The PDK used here is IHP SG13G2 with a modified .lib file: the timing, capacitance and power values were changed, while the .lef, .gds and wire RC files are unchanged. All results below are for the modified .lib, and differ from what the original PDK gives.

## src/rtl/wam_game_core.sv

```systemverilog
// Whack-a-mole game engine: LFSR-driven mole spawner, tap hit detection,
// saturating 3-digit BCD score, per-second countdown and end-of-round flag.
module wam_game_core #(
    parameter int          TICKS_PER_SEC = 100,
    parameter int          GAME_SECS     = 30,
    parameter int          GAP_TICKS     = 20,
    parameter int          LIFE_UNIT     = 25,
    parameter logic [15:0] LFSR_SEED     = 16'hACE1
) (
    input  logic        clk,
    input  logic        clr,
    input  logic        tick,
    input  logic        start,
    input  logic [7:0]  tap,
    input  logic [3:0]  hrdn,
    output logic [7:0]  holes,
    output logic [11:0] score,
    output logic [4:0]  time_display,
    output logic        pause
);

    localparam logic [15:0] SEC_LAST  = 16'(TICKS_PER_SEC - 1);
    localparam logic [15:0] GAP_INIT  = 16'(GAP_TICKS);
    localparam logic [4:0]  SECS_INIT = 5'(GAME_SECS);
    localparam logic [15:0] LIFE_L0   = 16'(4 * LIFE_UNIT);
    localparam logic [15:0] LIFE_L1   = 16'(3 * LIFE_UNIT);
    localparam logic [15:0] LIFE_L2   = 16'(2 * LIFE_UNIT);
    localparam logic [15:0] LIFE_L3   = 16'(1 * LIFE_UNIT);

    typedef enum logic [1:0] {
        ST_IDLE = 2'd0,
        ST_PLAY = 2'd1,
        ST_DONE = 2'd2
    } state_t;

    // Galois form of x^16+x^14+x^13+x^11, shifting right.
    function automatic logic [15:0] lfsr_step(input logic [15:0] v);
        logic [15:0] r;
        r = {1'b0, v[15:1]};
        if (v[0]) begin
            r = r ^ 16'hB400;
        end else begin
            r = r;
        end
        return r;
    endfunction

    function automatic logic [11:0] bcd_inc(input logic [11:0] v);
        logic [11:0] r;
        r = v;
        if (v == 12'h999) begin
            r = v;
        end else if (v[3:0] != 4'd9) begin
            r[3:0] = v[3:0] + 4'd1;
        end else if (v[7:4] != 4'd9) begin
            r[3:0] = 4'd0;
            r[7:4] = v[7:4] + 4'd1;
        end else begin
            r[7:0]  = 8'h00;
            r[11:8] = v[11:8] + 4'd1;
        end
        return r;
    endfunction

    function automatic logic [15:0] life_of(input logic [3:0] d);
        logic [15:0] r;
        case (d)
            4'd0:    r = LIFE_L0;
            4'd1:    r = LIFE_L1;
            4'd2:    r = LIFE_L2;
            default: r = LIFE_L3;
        endcase
        return r;
    endfunction

    state_t      state_r, state_next_s;
    logic [7:0]  holes_r, holes_next_s;
    logic [11:0] score_r, score_next_s;
    logic [4:0]  secs_left_r, secs_next_s;
    logic        pause_r, pause_next_s;
    logic [15:0] lfsr_r;
    logic        start_q_r;
    logic [7:0]  tap_q_r;
    logic [15:0] sec_cnt_r, sec_next_s;
    logic [15:0] gap_cnt_r, gap_next_s;
    logic [15:0] life_cnt_r, life_next_s;
    logic [2:0]  prev_hole_r, prev_next_s;

    logic        start_edge_s;
    logic [7:0]  tap_edge_s;
    logic        hit_s;
    logic        time_up_s;
    logic [2:0]  spawn_hole_s;

    assign start_edge_s = start & ~start_q_r;
    assign tap_edge_s   = tap & ~tap_q_r;
    assign hit_s        = |(tap_edge_s & holes_r);
    assign time_up_s    = tick && (sec_cnt_r == SEC_LAST) && (secs_left_r == 5'd1);
    // Never repeat the previous hole back to back.
    assign spawn_hole_s = (lfsr_r[2:0] == prev_hole_r) ? (lfsr_r[2:0] + 3'd1) : lfsr_r[2:0];

    // Next-state and next-output computation for the game FSM.
    always_comb begin
        state_next_s = state_r;
        holes_next_s = holes_r;
        score_next_s = score_r;
        secs_next_s  = secs_left_r;
        pause_next_s = pause_r;
        sec_next_s   = sec_cnt_r;
        gap_next_s   = gap_cnt_r;
        life_next_s  = life_cnt_r;
        prev_next_s  = prev_hole_r;
        case (state_r)
            ST_IDLE, ST_DONE: begin
                if (start_edge_s) begin
                    state_next_s = ST_PLAY;
                    score_next_s = 12'h000;
                    secs_next_s  = SECS_INIT;
                    holes_next_s = 8'h00;
                    sec_next_s   = 16'd0;
                    gap_next_s   = GAP_INIT;
                    pause_next_s = 1'b0;
                end else begin
                    holes_next_s = 8'h00;
                end
            end
            ST_PLAY: begin
                if (time_up_s) begin
                    // Round end outranks a same-cycle hit.
                    state_next_s = ST_DONE;
                    holes_next_s = 8'h00;
                    pause_next_s = 1'b1;
                    secs_next_s  = 5'd0;
                    sec_next_s   = 16'd0;
                end else begin
                    if (tick) begin
                        if (sec_cnt_r == SEC_LAST) begin
                            sec_next_s  = 16'd0;
                            secs_next_s = secs_left_r - 5'd1;
                        end else begin
                            sec_next_s = sec_cnt_r + 16'd1;
                        end
                    end else begin
                        sec_next_s = sec_cnt_r;
                    end
                    if (hit_s) begin
                        holes_next_s = 8'h00;
                        gap_next_s   = GAP_INIT;
                        score_next_s = bcd_inc(score_r);
                    end else if (tick && (holes_r != 8'h00)) begin
                        if (life_cnt_r <= 16'd1) begin
                            holes_next_s = 8'h00;
                            gap_next_s   = GAP_INIT;
                            life_next_s  = 16'd0;
                        end else begin
                            life_next_s = life_cnt_r - 16'd1;
                        end
                    end else if (tick) begin
                        if (gap_cnt_r <= 16'd1) begin
                            holes_next_s = 8'h01 << spawn_hole_s;
                            life_next_s  = life_of(hrdn);
                            prev_next_s  = spawn_hole_s;
                            gap_next_s   = 16'd0;
                        end else begin
                            gap_next_s = gap_cnt_r - 16'd1;
                        end
                    end else begin
                        holes_next_s = holes_r;
                    end
                end
            end
            default: begin
                state_next_s = ST_IDLE;
                holes_next_s = 8'h00;
                pause_next_s = 1'b0;
            end
        endcase
    end

    // State, counters, LFSR and input-edge registers.
    always_ff @(posedge clk) begin
        if (clr) begin
            state_r     <= ST_IDLE;
            holes_r     <= 8'h00;
            score_r     <= 12'h000;
            secs_left_r <= SECS_INIT;
            pause_r     <= 1'b0;
            lfsr_r      <= LFSR_SEED;
            start_q_r   <= 1'b0;
            tap_q_r     <= 8'h00;
            sec_cnt_r   <= 16'd0;
            gap_cnt_r   <= 16'd0;
            life_cnt_r  <= 16'd0;
            prev_hole_r <= 3'd0;
        end else begin
            state_r     <= state_next_s;
            holes_r     <= holes_next_s;
            score_r     <= score_next_s;
            secs_left_r <= secs_next_s;
            pause_r     <= pause_next_s;
            lfsr_r      <= lfsr_step(lfsr_r);
            start_q_r   <= start;
            tap_q_r     <= tap;
            sec_cnt_r   <= sec_next_s;
            gap_cnt_r   <= gap_next_s;
            life_cnt_r  <= life_next_s;
            prev_hole_r <= prev_next_s;
        end
    end

    assign holes        = holes_r;
    assign score        = score_r;
    assign time_display = secs_left_r;
    assign pause        = pause_r;

endmodule
```

## config.mk

```make
export PLATFORM = ihp-sg13g2
export DESIGN_NAME = wam_game_core
export DESIGN_NICKNAME = d
export VERILOG_FILES = /design/src/rtl/wam_game_core.sv
export SDC_FILE = /design/constraint.sdc
export NUM_CORES = 1
export LEC_CHECK = 0
export ABC_AREA = 1
export BUFFER_PORTS_ARGS = -buffer_cell sg13g2_buf_2
export CORE_MARGIN = 24
export CORE_UTILIZATION = 50
export CTS_CLUSTER_DIAMETER = 60
export DETAILED_ROUTE_END_ITERATION = 16
export GPL_ROUTABILITY_DRIVEN = 0
export GPL_TIMING_DRIVEN = 0
export LIB_FILES = /design/modified/sg13g2_stdcell_typ_1p20V_25C.lib
export PLACE_DENSITY = 0.78
export SYNTH_ARGS = -nofsm -noshare
export SYNTH_HDL_FRONTEND = slang
export SYNTH_SLANG_ARGS = --single-unit
```

## constraint.sdc

```tcl
create_clock -name clk -period 1.9 [get_ports clk]
set_input_delay 0.19 -clock clk [delete_from_list [all_inputs] [get_ports clk]]
set_output_delay 0.19 -clock clk [all_outputs]
set_load 0.05 [all_outputs]
```

## ihp-sg13g2_excerpts/config.mk

```make
# Some lines of ihp-sg13g2/config.mk
# The design's config.mk overrides what is set with ?=.
export DONT_USE_CELLS += \
sg13g2_lgcp_1 \
sg13g2_sighold \
sg13g2_slgcp_1 \
sg13g2_dfrbp_2
export IO_PLACER_V ?= Metal2
export IO_PLACER_H ?= Metal3
export MIN_ROUTING_LAYER    ?= Metal2
export MAX_ROUTING_LAYER    ?= Metal5
```

## ihp-sg13g2_excerpts/tech.lef

```lef
# Some lines of ihp-sg13g2/lef/sg13g2_tech.lef
LAYER Metal2
  TYPE ROUTING ;
  DIRECTION VERTICAL ;
  PITCH 0.48 ;
  WIDTH 0.20 ;
END Metal2
LAYER Metal3
  TYPE ROUTING ;
  DIRECTION HORIZONTAL ;
  PITCH 0.42 ;
  WIDTH 0.20 ;
END Metal3
LAYER Metal4
  TYPE ROUTING ;
  DIRECTION VERTICAL ;
  PITCH 0.48 ;
  WIDTH 0.20 ;
END Metal4
LAYER Metal5
  TYPE ROUTING ;
  DIRECTION HORIZONTAL ;
  PITCH 0.42 ;
  WIDTH 0.20 ;
END Metal5
# Some lines of ihp-sg13g2/lef/sg13g2_stdcell.lef
SITE CoreSite
  CLASS CORE ;
  SIZE 0.48 BY 3.78 ;
END CoreSite
```

## ihp-sg13g2_excerpts/setRC.tcl

```tcl
# Some lines of ihp-sg13g2/setRC.tcl
# kohm/um and pF/um, for estimates until the routed wires are extracted.
set_layer_rc -layer Metal2 -resistance 2.53519E-03 -capacitance 1.69121E-04
set_layer_rc -layer Metal3 -resistance 1.54329E-03 -capacitance 1.82832E-04
set_layer_rc -layer Metal4 -resistance 6.31424E-04 -capacitance 1.66454E-04
set_layer_rc -layer Metal5 -resistance 6.84051E-04 -capacitance 8.57431E-05
set_wire_rc -signal -resistance 2.07259E-03 -capacitance 1.73072E-04
set_wire_rc -clock -resistance 2.48603E-03 -capacitance 1.44812E-04
```

## ihp-sg13g2_excerpts/modified/cells.lib

```liberty
/* modified .lib: these are not the original PDK's values */
/* An excerpt, not the whole library; the values are the modified ones that the flow read. It holds,
   for a selection of cell families, the type with the most total area after synthesis of run 1. It
   also covers part of the worst setup path after synthesis of run 1. Some of that path's arcs have
   their delay table, with only the index points near the path's slews and loads. Further tables are
   examples, with their first few index points only. Everything else is left out. */
/* /design/modified/sg13g2_stdcell_typ_1p20V_25C.lib (modified) */
library (sg13g2_stdcell_typ_1p20V_25C) {
  delay_model : table_lookup;
  capacitive_load_unit (1,pf);
  leakage_power_unit : "1pW";
  time_unit : "1ns";
  voltage_unit : "1V";
  nom_voltage : 1.2;
  power_lut_template (POWER_7x7ds1) {
    variable_1 : input_transition_time;
    variable_2 : total_output_net_capacitance;
  }
  lu_table_template (TIMING_DELAY_7x7ds1) {
    variable_1 : input_net_transition;
    variable_2 : total_output_net_capacitance;
  }
  power_lut_template (passive_POWER_7x1ds1) {
    variable_1 : input_transition_time;
  }
  cell (sg13g2_a21oi_1) {
    area : 9.072;
    cell_leakage_power : 252.994;
    pin (Y) {
      direction : "output";
      function : "!((A1*A2)+B1)";
      max_capacitance : 0.3;
      timing () {
        related_pin : "A1";
        timing_sense : negative_unate;
        timing_type : combinational;
        cell_rise (TIMING_DELAY_7x7ds1) {
          index_1 ("0.0186, 0.0966");
          index_2 ("0.001, 0.0234");
          values ( \
            "0.0727108, 0.27699", \
            "0.112604, 0.327301" \
          );
        }
      }
    }
    pin (A1) {
      direction : "input";
      capacitance : 0.00373726;
    }
    pin (A2) {
      direction : "input";
      capacitance : 0.00378137;
    }
    pin (B1) {
      direction : "input";
      capacitance : 0.00356908;
    }
  }
  cell (sg13g2_buf_1) {
    area : 7.2576;
    cell_leakage_power : 175.404;
    pin (X) {
      direction : "output";
      function : "A";
      max_capacitance : 0.3;
    }
    pin (A) {
      direction : "input";
      capacitance : 0.00251236;
    }
  }
  cell (sg13g2_buf_8) {
    area : 23.5872;
    pin (X) {
      direction : "output";
      function : "A";
      max_capacitance : 2.4;
      timing () {
        related_pin : "A";
        timing_sense : positive_unate;
        timing_type : combinational;
        cell_rise (TIMING_DELAY_7x7ds1) {
          index_1 ("0.0186, 0.0966, 0.174");
          index_2 ("0.001, 0.1872, 0.312");
          values ( \
            "0.0664858, 0.153166, 0.205368", \
            "0.111477, 0.199557, 0.251581", \
            "0.140748, 0.231165, 0.283077" \
          );
        }
      }
    }
    pin (A) {
      direction : "input";
      capacitance : 0.00950802;
    }
  }
  cell (sg13g2_dfrbpq_1) {
    area : 48.9888;
    cell_leakage_power : 566.673;
    pin (Q) {
      direction : "output";
      function : "IQ";
      max_capacitance : 0.3;
      timing () {
        related_pin : "CLK";
        timing_sense : non_unate;
        timing_type : rising_edge;
        cell_fall (TIMING_DELAY_7x7ds1) {
          index_1 ("0.0186, 0.0966, 0.174");
          index_2 ("0.039, 0.0648");
          values ( \
            "0.324162, 0.400142", \
            "0.374532, 0.450472", \
            "0.408069, 0.483986" \
          );
        }
      }
    }
    pin (CLK) {
      direction : "input";
      capacitance : 0.00276968;
      internal_power () {
        rise_power (passive_POWER_7x1ds1) {
          index_1 ("0.0186, 0.0966, 0.174");
          values ( \
            "0.0119305, 0.0115133, 0.0115419" \
          );
        }
      }
    }
    pin (D) {
      direction : "input";
      capacitance : 0.00141962;
    }
    pin (RESET_B) {
      direction : "input";
      capacitance : 0.00508666;
    }
    ff (IQ,IQN) {
      clear : "RESET_B'";
      clocked_on : "CLK";
      next_state : "D";
    }
  }
  cell (sg13g2_inv_1) {
    area : 5.4432;
    cell_leakage_power : 131.677;
    pin (Y) {
      direction : "output";
      function : "!(A)";
      max_capacitance : 0.3;
      timing () {
        related_pin : "A";
        timing_sense : negative_unate;
        timing_type : combinational;
        cell_rise (TIMING_DELAY_7x7ds1) {
          index_1 ("0.174, 0.3294");
          index_2 ("0.001, 0.0234");
          values ( \
            "0.0598458, 0.194846", \
            "0.0743545, 0.257835" \
          );
        }
      }
      internal_power () {
        related_pin : "A";
        rise_power (POWER_7x7ds1) {
          index_1 ("0.0186, 0.0966");
          index_2 ("0.001, 0.0234, 0.039");
          values ( \
            "0.00100212, 0.00128867, 0.00128473", \
            "0.00100183, 0.00112916, 0.00117976" \
          );
        }
      }
    }
    pin (A) {
      direction : "input";
      capacitance : 0.00289612;
    }
  }
  cell (sg13g2_nand2_1) {
    area : 7.2576;
    cell_leakage_power : 133.243;
    pin (Y) {
      direction : "output";
      function : "!(A*B)";
      max_capacitance : 0.3;
      internal_power () {
        related_pin : "B";
        rise_power (POWER_7x7ds1) {
          index_1 ("0.0186, 0.0966, 0.174");
          index_2 ("0.001, 0.0234, 0.039");
          values ( \
            "0.00120843, 0.00129983, 0.00128454", \
            "0.00111393, 0.0012155, 0.00121872", \
            "0.001186, 0.0011773, 0.00120029" \
          );
        }
      }
    }
    pin (A) {
      direction : "input";
      capacitance : 0.00268391;
    }
    pin (B) {
      direction : "input";
      capacitance : 0.00276965;
    }
  }
  cell (sg13g2_nand3_1) {
    area : 9.072;
    pin (Y) {
      direction : "output";
      function : "!(A*B*C)";
      max_capacitance : 0.3;
      timing () {
        related_pin : "A";
        timing_sense : negative_unate;
        timing_type : combinational;
        cell_fall (TIMING_DELAY_7x7ds1) {
          index_1 ("0.0186, 0.0966, 0.174, 0.3294");
          index_2 ("0.001, 0.0234");
          values ( \
            "0.0448082, 0.183848", \
            "0.070809, 0.221423", \
            "0.0873459, 0.257376", \
            "0.110309, 0.317431" \
          );
        }
      }
    }
    pin (A) {
      direction : "input";
      capacitance : 0.00267819;
    }
    pin (B) {
      direction : "input";
      capacitance : 0.00279883;
    }
    pin (C) {
      direction : "input";
      capacitance : 0.00277063;
    }
  }
  cell (sg13g2_nand4_1) {
    area : 10.8864;
    pin (Y) {
      direction : "output";
      function : "!(A*B*C*D)";
      max_capacitance : 0.3;
      timing () {
        related_pin : "A";
        timing_sense : negative_unate;
        timing_type : combinational;
        cell_fall (TIMING_DELAY_7x7ds1) {
          index_1 ("0.0966, 0.174");
          index_2 ("0.001, 0.0234, 0.039");
          values ( \
            "0.0849495, 0.274891, 0.400314", \
            "0.103737, 0.3088, 0.435013" \
          );
        }
      }
    }
    pin (A) {
      direction : "input";
      capacitance : 0.00267006;
    }
    pin (B) {
      direction : "input";
      capacitance : 0.00279962;
    }
    pin (C) {
      direction : "input";
      capacitance : 0.00281704;
    }
    pin (D) {
      direction : "input";
      capacitance : 0.00278939;
    }
  }
  cell (sg13g2_nor2_1) {
    area : 7.2576;
    cell_leakage_power : 187.407;
    pin (Y) {
      direction : "output";
      function : "!(A+B)";
      max_capacitance : 0.3;
    }
    pin (A) {
      direction : "input";
      capacitance : 0.00370963;
    }
    pin (B) {
      direction : "input";
      capacitance : 0.00356125;
    }
  }
  cell (sg13g2_nor2b_2) {
    area : 12.7008;
    pin (Y) {
      direction : "output";
      function : "!(A+!B_N)";
      max_capacitance : 0.6;
      timing () {
        related_pin : "A";
        timing_sense : negative_unate;
        timing_type : combinational;
        cell_rise (TIMING_DELAY_7x7ds1) {
          index_1 ("0.174, 0.3294, 0.6408");
          index_2 ("0.001, 0.0468");
          values ( \
            "0.076512, 0.292419", \
            "0.0944277, 0.364143", \
            "0.117528, 0.472402" \
          );
        }
      }
    }
    pin (A) {
      direction : "input";
      capacitance : 0.00691941;
    }
    pin (B_N) {
      direction : "input";
      capacitance : 0.00327017;
    }
  }
  cell (sg13g2_o21ai_1) {
    area : 9.072;
    cell_leakage_power : 195.026;
    pin (Y) {
      direction : "output";
      function : "!((A1+A2)*B1)";
      max_capacitance : 0.3;
      timing () {
        related_pin : "A1";
        timing_sense : negative_unate;
        timing_type : combinational;
        cell_rise (TIMING_DELAY_7x7ds1) {
          index_1 ("0.0186, 0.0966, 0.174");
          index_2 ("0.001, 0.0234");
          values ( \
            "0.0802098, 0.268352", \
            "0.114418, 0.307238", \
            "0.136661, 0.340518" \
          );
        }
      }
    }
    pin (A1) {
      direction : "input";
      capacitance : 0.00404586;
    }
    pin (A2) {
      direction : "input";
      capacitance : 0.00400872;
    }
    pin (B1) {
      direction : "input";
      capacitance : 0.00385156;
    }
  }
  cell (sg13g2_tiehi) {
    area : 7.2576;
    cell_leakage_power : 74.3246;
    pin (L_HI) {
      direction : "output";
      function : "1";
    }
  }
  cell (sg13g2_xnor2_1) {
    area : 14.5152;
    cell_leakage_power : 280.464;
    pin (Y) {
      direction : "output";
      function : "!(A^B)";
      max_capacitance : 0.3;
      timing () {
        related_pin : "A";
        timing_sense : non_unate;
        timing_type : combinational;
        cell_rise (TIMING_DELAY_7x7ds1) {
          index_1 ("0.0186, 0.0966, 0.174");
          index_2 ("0.001, 0.0234, 0.039");
          values ( \
            "0.0712589, 0.244204, 0.362015", \
            "0.107339, 0.286344, 0.404631", \
            "0.129752, 0.322741, 0.44205" \
          );
        }
      }
    }
    pin (A) {
      direction : "input";
      capacitance : 0.0075332;
    }
    pin (B) {
      direction : "input";
      capacitance : 0.00681834;
    }
  }
}
```

# results with the modified .lib
# Use of the excerpt's cells after synthesis of run 1
[synth_cells_by_type]
columns = ["cell", "n", "total_area_um2"]
rows = [
  ["dfrbpq_1", 103, 5045.8],
  ["nand2_1", 218, 1582.2],
  ["inv_1", 153, 832.8],
  ["nand3_1", 57, 517.1],
  ["o21ai_1", 44, 399.2],
  ["nor2_1", 34, 246.8],
  ["xnor2_1", 14, 203.2],
  ["nand4_1", 15, 163.3],
  ["a21oi_1", 14, 127.0],
  ["buf_1", 10, 72.6],
  ["buf_8", 2, 47.2],
  ["nor2b_2", 3, 38.1],
  ["tiehi", 1, 7.3],
  ["other types (14)", 108, 1043.3],
  ["all cells", 776, 10325.8],
]

# Slew, load and delay along the worst setup path after synthesis of run 1
# No wires, ideal clock.
[synth_path_start]
path_type = "flip-flop to flip-flop"
launch_clk_at_ns = 0.0000
[synth_path_arcs]
columns = ["cell", "pins", "edge_in_out", "input_slew_ns", "fanout", "output_load_pF", "cell_delay_ns"]
rows = [
  ["dfrbpq_1", "CLK -> Q", "rise -> fall", 0.0000, 3, 0.0600, 0.3739],
  ["inv_1", "A -> Y", "fall -> rise", 0.2496, 2, 0.0063, 0.1047],
  ["nand3_1", "A -> Y", "rise -> fall", 0.0879, 2, 0.0054, 0.0970],
  ["nand2_1", "B -> Y", "fall -> rise", 0.0808, 1, 0.0097, 0.0786],
  ["buf_8", "A -> X", "rise -> rise", 0.0642, 10, 0.0298, 0.1063],
  ["nand4_1", "D -> Y", "rise -> fall", 0.0360, 3, 0.0131, 0.1889],
  ["nor2b_2", "A -> Y", "fall -> rise", 0.1828, 3, 0.0099, 0.1200],
  ["nand4_1", "A -> Y", "rise -> fall", 0.1040, 3, 0.0131, 0.1901],
  ["nor2b_2", "A -> Y", "fall -> rise", 0.1872, 4, 0.0111, 0.1266],
  ["nand3_1", "A -> Y", "rise -> fall", 0.1104, 2, 0.0053, 0.1033],
  ["nand2_1", "A -> Y", "fall -> rise", 0.0840, 1, 0.0033, 0.0498],
  ["nor2b_2", "B_N -> Y", "rise -> rise", 0.0381, 1, 0.0014, 0.1107],
]
[synth_capture]
t_arrival_ns = 1.6499
required_ns = 1.7366
path_slack_ns = 0.0868

# results with the modified .lib
==> impl_metrics.sql, run 1 <==
INSERT INTO impl_metrics (metric_group, metric, value, unit) VALUES
('worst_setup_path', 'path_cells', 'buf_2 > nand3b_1 > nand3_1 > inv_1 > nand3_1 > buf_4 > buf_2 > nand2_1 > inv_1 > nand3_1 > buf_4 > buf_1 > buf_1 > o21ai_1 > nand2_1 > inv_1', ''),
('worst_setup_path', 'crit_arrival', '2100', 'ps'),
('worst_setup_path', 'worst-setup-path-type', 'reg -> reg', ''),
('global_route', 'grt_max_degree', '17', ''),
('min_path', 'hold_depth', '3', ''),
('yosys', 'netlist.area_leader.share', '0.489', ''),
('floorplan', 'floorplan.die.height', '192', 'um'),
('floorplan', 'floorplan.initialDensity', '0.514', ''),
('worst_setup_path', 'rr_startpoint', 'holes[1]', ''),
('clocking', 'numCtsBuffers', '17', ''),
('timing', 'setup_viol', '0', ''),
('yosys', 'synth_cells', '776', ''),
('worst_setup_path', 'critical_path.endpoint_type', 'flop', ''),
('placement', 'hpwl', '13400', 'um'),
('floorplan', 'floorplan.core_area', '20100', 'um2'),
('clocking', 'clock_tree_from_tritoncts', 'built', ''),
('cells_and_area', 'layout.cells.most_common_list', '199 x nand2_1, 140 x inv_1, 103 x tiehi', ''),
('route', 'route.metal4.wl', '933', 'um'),
('clocking', 'ctsLongestPathBuffers', '2', ''),
('worst_setup_path', 'cp_max_fo', '6', ''),
('timing', 'clock_skew', '12.9', 'ps'),
('job', 'max_cap_viol_count', '0', ''),
('yosys', 'yosys.cell_types.count', '27', ''),
('yosys', 'xor_xnor_cell_area_share_of_the_yosys_netlist', '0.0225', ''),
('worst_setup_path', 'cp-start-kind', 'flop', ''),
('status', 'outcome', 'finished, violations left', ''),
('route', 'postRouteWirelength', '19100', 'um'),
('timing', 'max_clock_freq', '534', 'MHz'),
('power', 'power_density_over_the_cells', '408', 'nW/um2'),
('cells_and_area', 'flow.area_growth_from_synthesis', '28.9', '%'),
('worst_setup_path', 'critical_path_required', '2130', 'ps'),
('placement', 'port-buffer-count', '41', ''),
('route', 'post-route-drc-count', '0', ''),
('global_route', 'number_of_global_route_vias_before_repair', '4879', ''),
('worst_setup_path', 'critical-path-slowest-cell', 'dfrbpq_2', ''),
('cells_and_area', 'fin_nets', '1025', ''),
('worst_setup_path', 'worstRegToRegCells', '16', ''),
('yosys', 'synth.ff_latch_count', '103', ''),
('worst_setup_path', 'reg2reg_setup_slack', '30', 'ps'),
('cells_and_area', 'number_of_antenna_diodes', '0', ''),
('status', 'failed_checks', 'fanout limit', ''),
('cells_and_area', 'most_common_library_cell_in_the_layout_ignoring_fill_and_taps', 'nand2_1', ''),
('worst_setup_path', 'crit-reg2reg-capture', 'score[7]', ''),
('floorplan', 'dieArea', '36800', 'um2'),
('clocking', 'insertion_delay', '380', 'ps'),
('yosys', 'synthesis.area_per_instance', '13.3', 'um2'),
('yosys', 'synth.area.mux_share', '0', ''),
('timing', 'rsz0062_at_grt', 'true', ''),
('yosys', 'compound_cell_area_share_of_the_yosys_netlist', '0.0550', ''),
('min_path', 'hold_path_end', 'tap_q_r[4]', ''),
('floorplan', 'tapcell.inserted', '0', ''),
('power', 'vdd_drop_max', '10.1', 'mV'),
('yosys', 'synthSimpleGateAreaFrac', '0.331', ''),
('route', 'drt_pass1_iterations', '4', ''),
('timing', 'finalCritPeriodShare', '0.985', ''),
('cells_and_area', 'fin_cells', '1016', ''),
('route', 'metal3_wirelength', '7560', 'um'),
('yosys', 'synthesized_area', '10300', 'um2'),
('route', 'drt.antenna.violating_nets', '0', ''),
('yosys', 'yosysWarnings', '1', ''),
('timing', 'fanout_violations', '1', ''),
('global_route', 'grt_use_total', '0.0685', ''),
('clocking', 'clock_sink_count', '103', ''),
('route', 'vias_per_cell', '5.06', ''),
('timing', 'finalMaxSlewViolations', '0', ''),
('placement', 'place_worst_setup_slack', '-754', 'ps'),
('yosys', 'post_synth_main_area_contributors', 'dfrbpq_1 49%, nand2_1 15%, inv_1 8.1%, nand3_1 5.0%, o21ai_1 3.9%', ''),
('timing', 'final.min_clock_period', '1870', 'ps'),
('cells_and_area', 'layout.cell_area.non_filler', '13300', 'um2'),
('floorplan', 'floorplan.rows', '37', ''),
('floorplan', 'number_of_i_o_pins', '42', '');
## kinds of logic after synthesis
kind of cell,after synthesis
other,1
XOR/XNOR,16
flip-flops,103
AO/OA/AOI/OAI,61
buffers and inverters,176
AND/OR/NAND/NOR,419
## layer usage
layer,track usage,up-vias,share of wire
Metal4,0.00317,0,0.049
Metal3,0.101,137,0.40
Metal1,-,2839,-
Metal5,0,-,0
Metal2,0.179,2161,0.55
## synth_stat cells, types with 2 or more instances
cell and instances:
nor2b_1 20, xnor2_1 14, a21oi_1 14, nand2_2 4
a221oi_1 2, inv_4 2, o21ai_1 44, nand4_1 15
xor2_1 2, nor4_1 5, nor3_1 24, nor2_1 34
nor2_2 3, buf_2 4, nand3b_1 4, buf_8 2
nand2_1 218, nand3_1 57, nor2b_2 3, inv_1 153
nand2b_1 32, inv_2 4, dfrbpq_1 103, buf_1 10
## power by group
group          switching [W]  total [W]  internal (W)
logic               0.000403   0.000598      0.000195
registers          0.0000372    0.00328       0.00324
clock network       0.000667    0.00155      0.000886
total                0.00111    0.00543       0.00432
## worst max path at each step
stage               startpoint       endpoint  cells past startpoint
floorplan           state_r[1]  sec_cnt_r[15]                     11
global placement    state_r[0]  life_cnt_r[2]                     11
detailed placement  state_r[0]  life_cnt_r[2]                     12
CTS                 state_r[0]       score[5]                     16
global route          holes[1]       score[7]                     16
finish                holes[1]       score[7]                     16
## flip-flops by register name, summed over array words and instances (netlist names)
register / cells
gap_cnt_r: 16
holes: 8
lfsr_r: 16
life_cnt_r: 16
prev_hole_r: 3
score: 12
sec_cnt_r: 16
start_q_r: 1
state_r: 2
tap_q_r: 8
time_display: 5
## area by class of cell
type / count / area (um2)
Multi-Input combinational cell: 496 / 4360
Inverter: 159 / 936
Clock buffer: 26 / 831
Timing Repair Buffer: 113 / 1130
Tie cell: 103 / 748
Sequential cell: 103 / 5070
Fill cell: 1028 / 6760
Buffer: 16 / 236
## timing repair
action / in CTS / in global routing
setup buffers: 30 / 29
endpoints found under the hold margin: 1 / 2
endpoints found under the setup margin: 57 / 57
gates resized for setup: 26 / 74
pin swaps: 6 / 32
hold buffers: 1 / 2
## per-stage QoR
stage / setup TNS [ps] / utilization / hold WS, ps / total power [W]
finish: 0 / 0.663 / 22.9 / 0.00543
global route: -1080 / 0.663 / 15.0 / 0.00562
CTS: -4.29 / 0.633 / 0.605 / 0.00538
detailed placement: -18150 / 0.575 / 329 / 0.00380
global placement: -12910 / 0.570 / 321 / 0.00378
floorplan: 0 / - / 307 / 0.00368
## worst min-delay path, stage by stage
cell and delay (ps):
buf_2 70, inv_1 60, nor2_1 40
(Power assumes the default switching activity.)
==> run 2, diff against run 1 <==
ABC_AREA = 0   (was 1)
# results with the modified .lib
==> impl_metrics.sql, run 2 <==
INSERT INTO impl_metrics (metric_group, metric, value, unit) VALUES
('status', 'outcome', 'finished, violations left', ''),
('status', 'failed_checks', 'fanout limit, setup timing', ''),
('yosys', 'synth_cells', '636', ''),
('route', 'drt-metal2-wl', '12300', 'um'),
('route', 'drtIter0Drc', '558', ''),
('cells_and_area', 'layout.cells.most_common_list', '104 x buf_1, 103 x tiehi, 70 x buf_2', ''),
('yosys', 'netlist.area_leader.share', '0.494', ''),
('worst_setup_path', 'crit_arrival', '2270', 'ps'),
('worst_setup_path', 'worst-setup-path-type', 'reg -> reg', ''),
('clocking', 'insertion_delay', '380', 'ps'),
('timing', 'finalMaxSlewViolations', '0', ''),
('power', 'power.switching', '0.00126', 'W'),
('worst_setup_path', 'cp-start-kind', 'flop', ''),
('timing', 'hold_violations', '0', ''),
('cells_and_area', 'fin_cells', '924', ''),
('clocking', 'numCtsBuffers', '17', ''),
('clocking', 'ctsLongestPathBuffers', '2', ''),
('floorplan', 'dieArea', '36400', 'um2'),
('power', 'vdd_drop_max', '8.88', 'mV'),
('placement', 'hpwl', '15200', 'um'),
('worst_setup_path', 'worstRegToRegCells', '9', ''),
('global_route', 'grt_max_degree', '17', ''),
('cells_and_area', 'flow.area_growth_from_synthesis', '34.8', '%'),
('floorplan', 'floorplan.die.height', '191', 'um'),
('yosys', 'synthesized_area', '10200', 'um2'),
('worst_setup_path', 'rr_startpoint', 'life_cnt_r[8]', ''),
('route', 'metal3_wirelength', '8930', 'um'),
('timing', 'clock_skew', '4.75', 'ps'),
('power', 'seq_power_share', '0.575', ''),
('floorplan', 'floorplan.initialDensity', '0.512', ''),
('timing', 'slew-limit-headroom', '0.801', ''),
('cells_and_area', 'fin_nets', '928', ''),
('min_path', 'holdCritPathClass', 'in -> reg', ''),
('timing', 'finalCritPeriodShare', '1.10', ''),
('yosys', 'yosys.cell_types.count', '37', ''),
('yosys', 'postSynth.topFlopCell', 'dfrbpq_1', ''),
('worst_setup_path', 'cp_max_fo', '8', ''),
('cells_and_area', 'number_of_antenna_diodes', '0', ''),
('floorplan', 'tapcell.inserted', '0', ''),
('yosys', 'yosysWarnings', '1', ''),
('floorplan', 'floorplan.rows', '37', ''),
('route', 'drt.antenna.violating_nets', '0', ''),
('cells_and_area', 'most_common_library_cell_in_the_layout_ignoring_fill_and_taps', 'buf_1', ''),
('global_route', 'grt_antenna_before_repair', '0', ''),
('yosys', 'synthesis.area_per_instance', '16.1', 'um2'),
('timing', 'setup_viol', '51', ''),
('clocking', 'clock_tree.root_cell', 'buf_8', ''),
('worst_setup_path', 'critical_path_required', '2080', 'ps'),
('route', 'route.metal4.wl', '1610', 'um'),
('timing', 'max_clock_freq', '479', 'MHz'),
('route', 'routed_wire_length_per_instance', '24.8', 'um'),
('timing', 'tightestPinTransition', '499', 'ps'),
('yosys', 'synth_seq_area_share', '0.494', ''),
('timing', 'setup-tns-final', '-4380', 'ps'),
('min_path', 'hold_depth', '2', ''),
('yosys', 'synthMostInstantiatedCell', 'dfrbpq_1', ''),
('clocking', 'clock_tree_from_tritoncts', 'built', ''),
('min_path', 'hold_path_end', 'start_q_r', ''),
('route', 'post-route-drc-count', '0', ''),
('placement', 'placedCellCount', '795', ''),
('global_route', 'grt_first_pass_wirelength', '33800', 'um'),
('worst_setup_path', 'critical_path.endpoint_type', 'flop', ''),
('yosys', 'synth_top_cells_by_count', '103 x dfrbpq_1, 64 x nor2_1, 46 x nand2_1, 46 x o21ai_1, 33 x a21oi_1', ''),
('power', 'power_density_over_the_cells', '415', 'nW/um2'),
('route', 'routed-via-count', '5534', ''),
('power', 'clkPwrFrac', '0.279', ''),
('yosys', 'post_synth_main_area_contributors', 'dfrbpq_1 49%, nor2_1 4.5%, o21ai_1 4.1%, nand2_1 3.3%, a21oi_1 2.9%', ''),
('route', 'vias_per_cell', '5.99', ''),
('clocking', 'clkTransAtPathRegs', '40', 'ps'),
('timing', 'rsz0062_at_grt', 'true', ''),
('worst_setup_path', 'timing.critical_path.from', 'life_cnt_r[8]', ''),
('power', 'leakage', '684', 'nW'),
('floorplan', 'dieWidth', '191', 'um'),
('power', 'pwr-share-comb', '0.146', ''),
('cells_and_area', 'drive_above_1_share', '0.229', ''),
('yosys', 'synth_top_area_cell', 'dfrbpq_1', ''),
('worst_setup_path', 'reg2reg_setup_slack', '-190', 'ps'),
('timing', 'final.min_clock_period', '2090', 'ps'),
('yosys', 'synth.ff_latch_count', '103', ''),
('job', 'max_cap_viol_count', '0', ''),
('power', 'cell_internal_pwr', '0.00445', 'W'),
('route', 'drt_pass1_iterations', '5', ''),
('timing', 'fin_ws', '-188', 'ps'),
('floorplan', 'floorplan.core_area', '19900', 'um2'),
('route', 'postRouteWirelength', '22900', 'um'),
('timing', 'fanout_violations', '1', ''),
('power', 'power_switching_share', '0.221', ''),
('global_route', 'overflow', '0', ''),
('worst_setup_path', 'crit-reg2reg-capture', 'gap_cnt_r[2]', ''),
('global_route', 'grt_use_total', '0.0800', ''),
('clocking', 'clock_sink_count', '103', ''),
('floorplan', 'number_of_i_o_pins', '42', ''),
('placement', 'port-buffer-count', '39', ''),
('global_route', 'number_of_global_route_vias_before_repair', '5189', ''),
('clocking', 'cts_max_level', '4', ''),
('min_path', 'timing.hold.worst.start', 'start', '');
[run 2: cell types whose count changed after synthesis, sizes merged, moves of 21 or more]
cell   change
nor2      +29
inv      -126
a21oi     +23
nand2    -176
nand3     -35
a22oi     +22
nor4      +21
[run 2: timing repair]
item                       CTS  global route
hold buffers                 5             2
setup endpoints to repair   61            61
setup buffers               58            44
pin swaps                   48            61
hold endpoints to repair     5             2
resized for setup           60            55
[run 2: cell families (layout without fill, tap and decap cells)]
family	count (synthesis)	after routing	share of synthesized area
other cells	1	103	0.000711
flops	103	103	0.494
simple gates	314	314	0.292
compound gates	119	119	0.118
buf+inv	70	256	0.0537
mux	3	3	0.00533
xor+xnor	26	26	0.0370
[run 2: area by class of cell]
type	instances	area (um2)
Clock buffer	31	867
Buffer	31	376
Fill cell	880	6170
Inverter	33	181
Multi-Input combinational cell	462	4900
Sequential cell	103	5110
Timing Repair Buffer	161	1570
Tie cell	103	748
[run 2: power groups by stage]
stage / clock (W) / sequential (W) / combinational (W)
detailed placement: 0 / 0.00332 / 0.000610
CTS: 0.00162 / 0.00328 / 0.000716
floorplan: 0 / 0.00332 / 0.000449
global route: 0.00171 / 0.00329 / 0.000909
global placement: 0 / 0.00331 / 0.000580
finish: 0.00159 / 0.00329 / 0.000836
[run 2: critical path, cell delays in order, from the launching register on]
cell and delay [ps]:
dfrbpq_1 280, nor3_2 210, and4_2 380, o21ai_1 120, a221oi_1 240, buf_2 180
buf_8 110, buf_16 90, a21o_1 180, a21oi_2 110
[run 2: layer usage]
layer | part of all wire | up-vias | GRT usage
Metal3 | 0.39 | 299 | 0.118
Metal4 | 0.070 | 14 | 0.00479
Metal5 | 0.0050 | - | 0
Metal2 | 0.53 | 2478 | 0.208
Metal1 | - | 2743 | -
[run 2: how the worst max path moves through the flow]
stage | endpoint | slack, ps
2_1_floorplan | gap_cnt_r[2] | -130
3_3_place_gp | gap_cnt_r[2] | -380
3_5_place_dp | gap_cnt_r[2] | -700
4_1_cts | gap_cnt_r[2] | -220
5_1_grt | prev_hole_r[2] | -270
6_report | gap_cnt_r[2] | -190
[run 2: metrics by stage]
step	hold WS [ps]	instance area (um2)	worst slack, ps	util	total power, W
6_report	37.4	13800	-188	0.690	0.00572
5_1_grt	15.4	13800	-270	0.690	0.00591
4_1_cts	15.7	13200	-222	0.662	0.00562
3_5_place_dp	335	11500	-696	0.575	0.00393
3_3_place_gp	333	11300	-381	0.569	0.00389
2_1_floorplan	307	11000	-130	-	0.00377
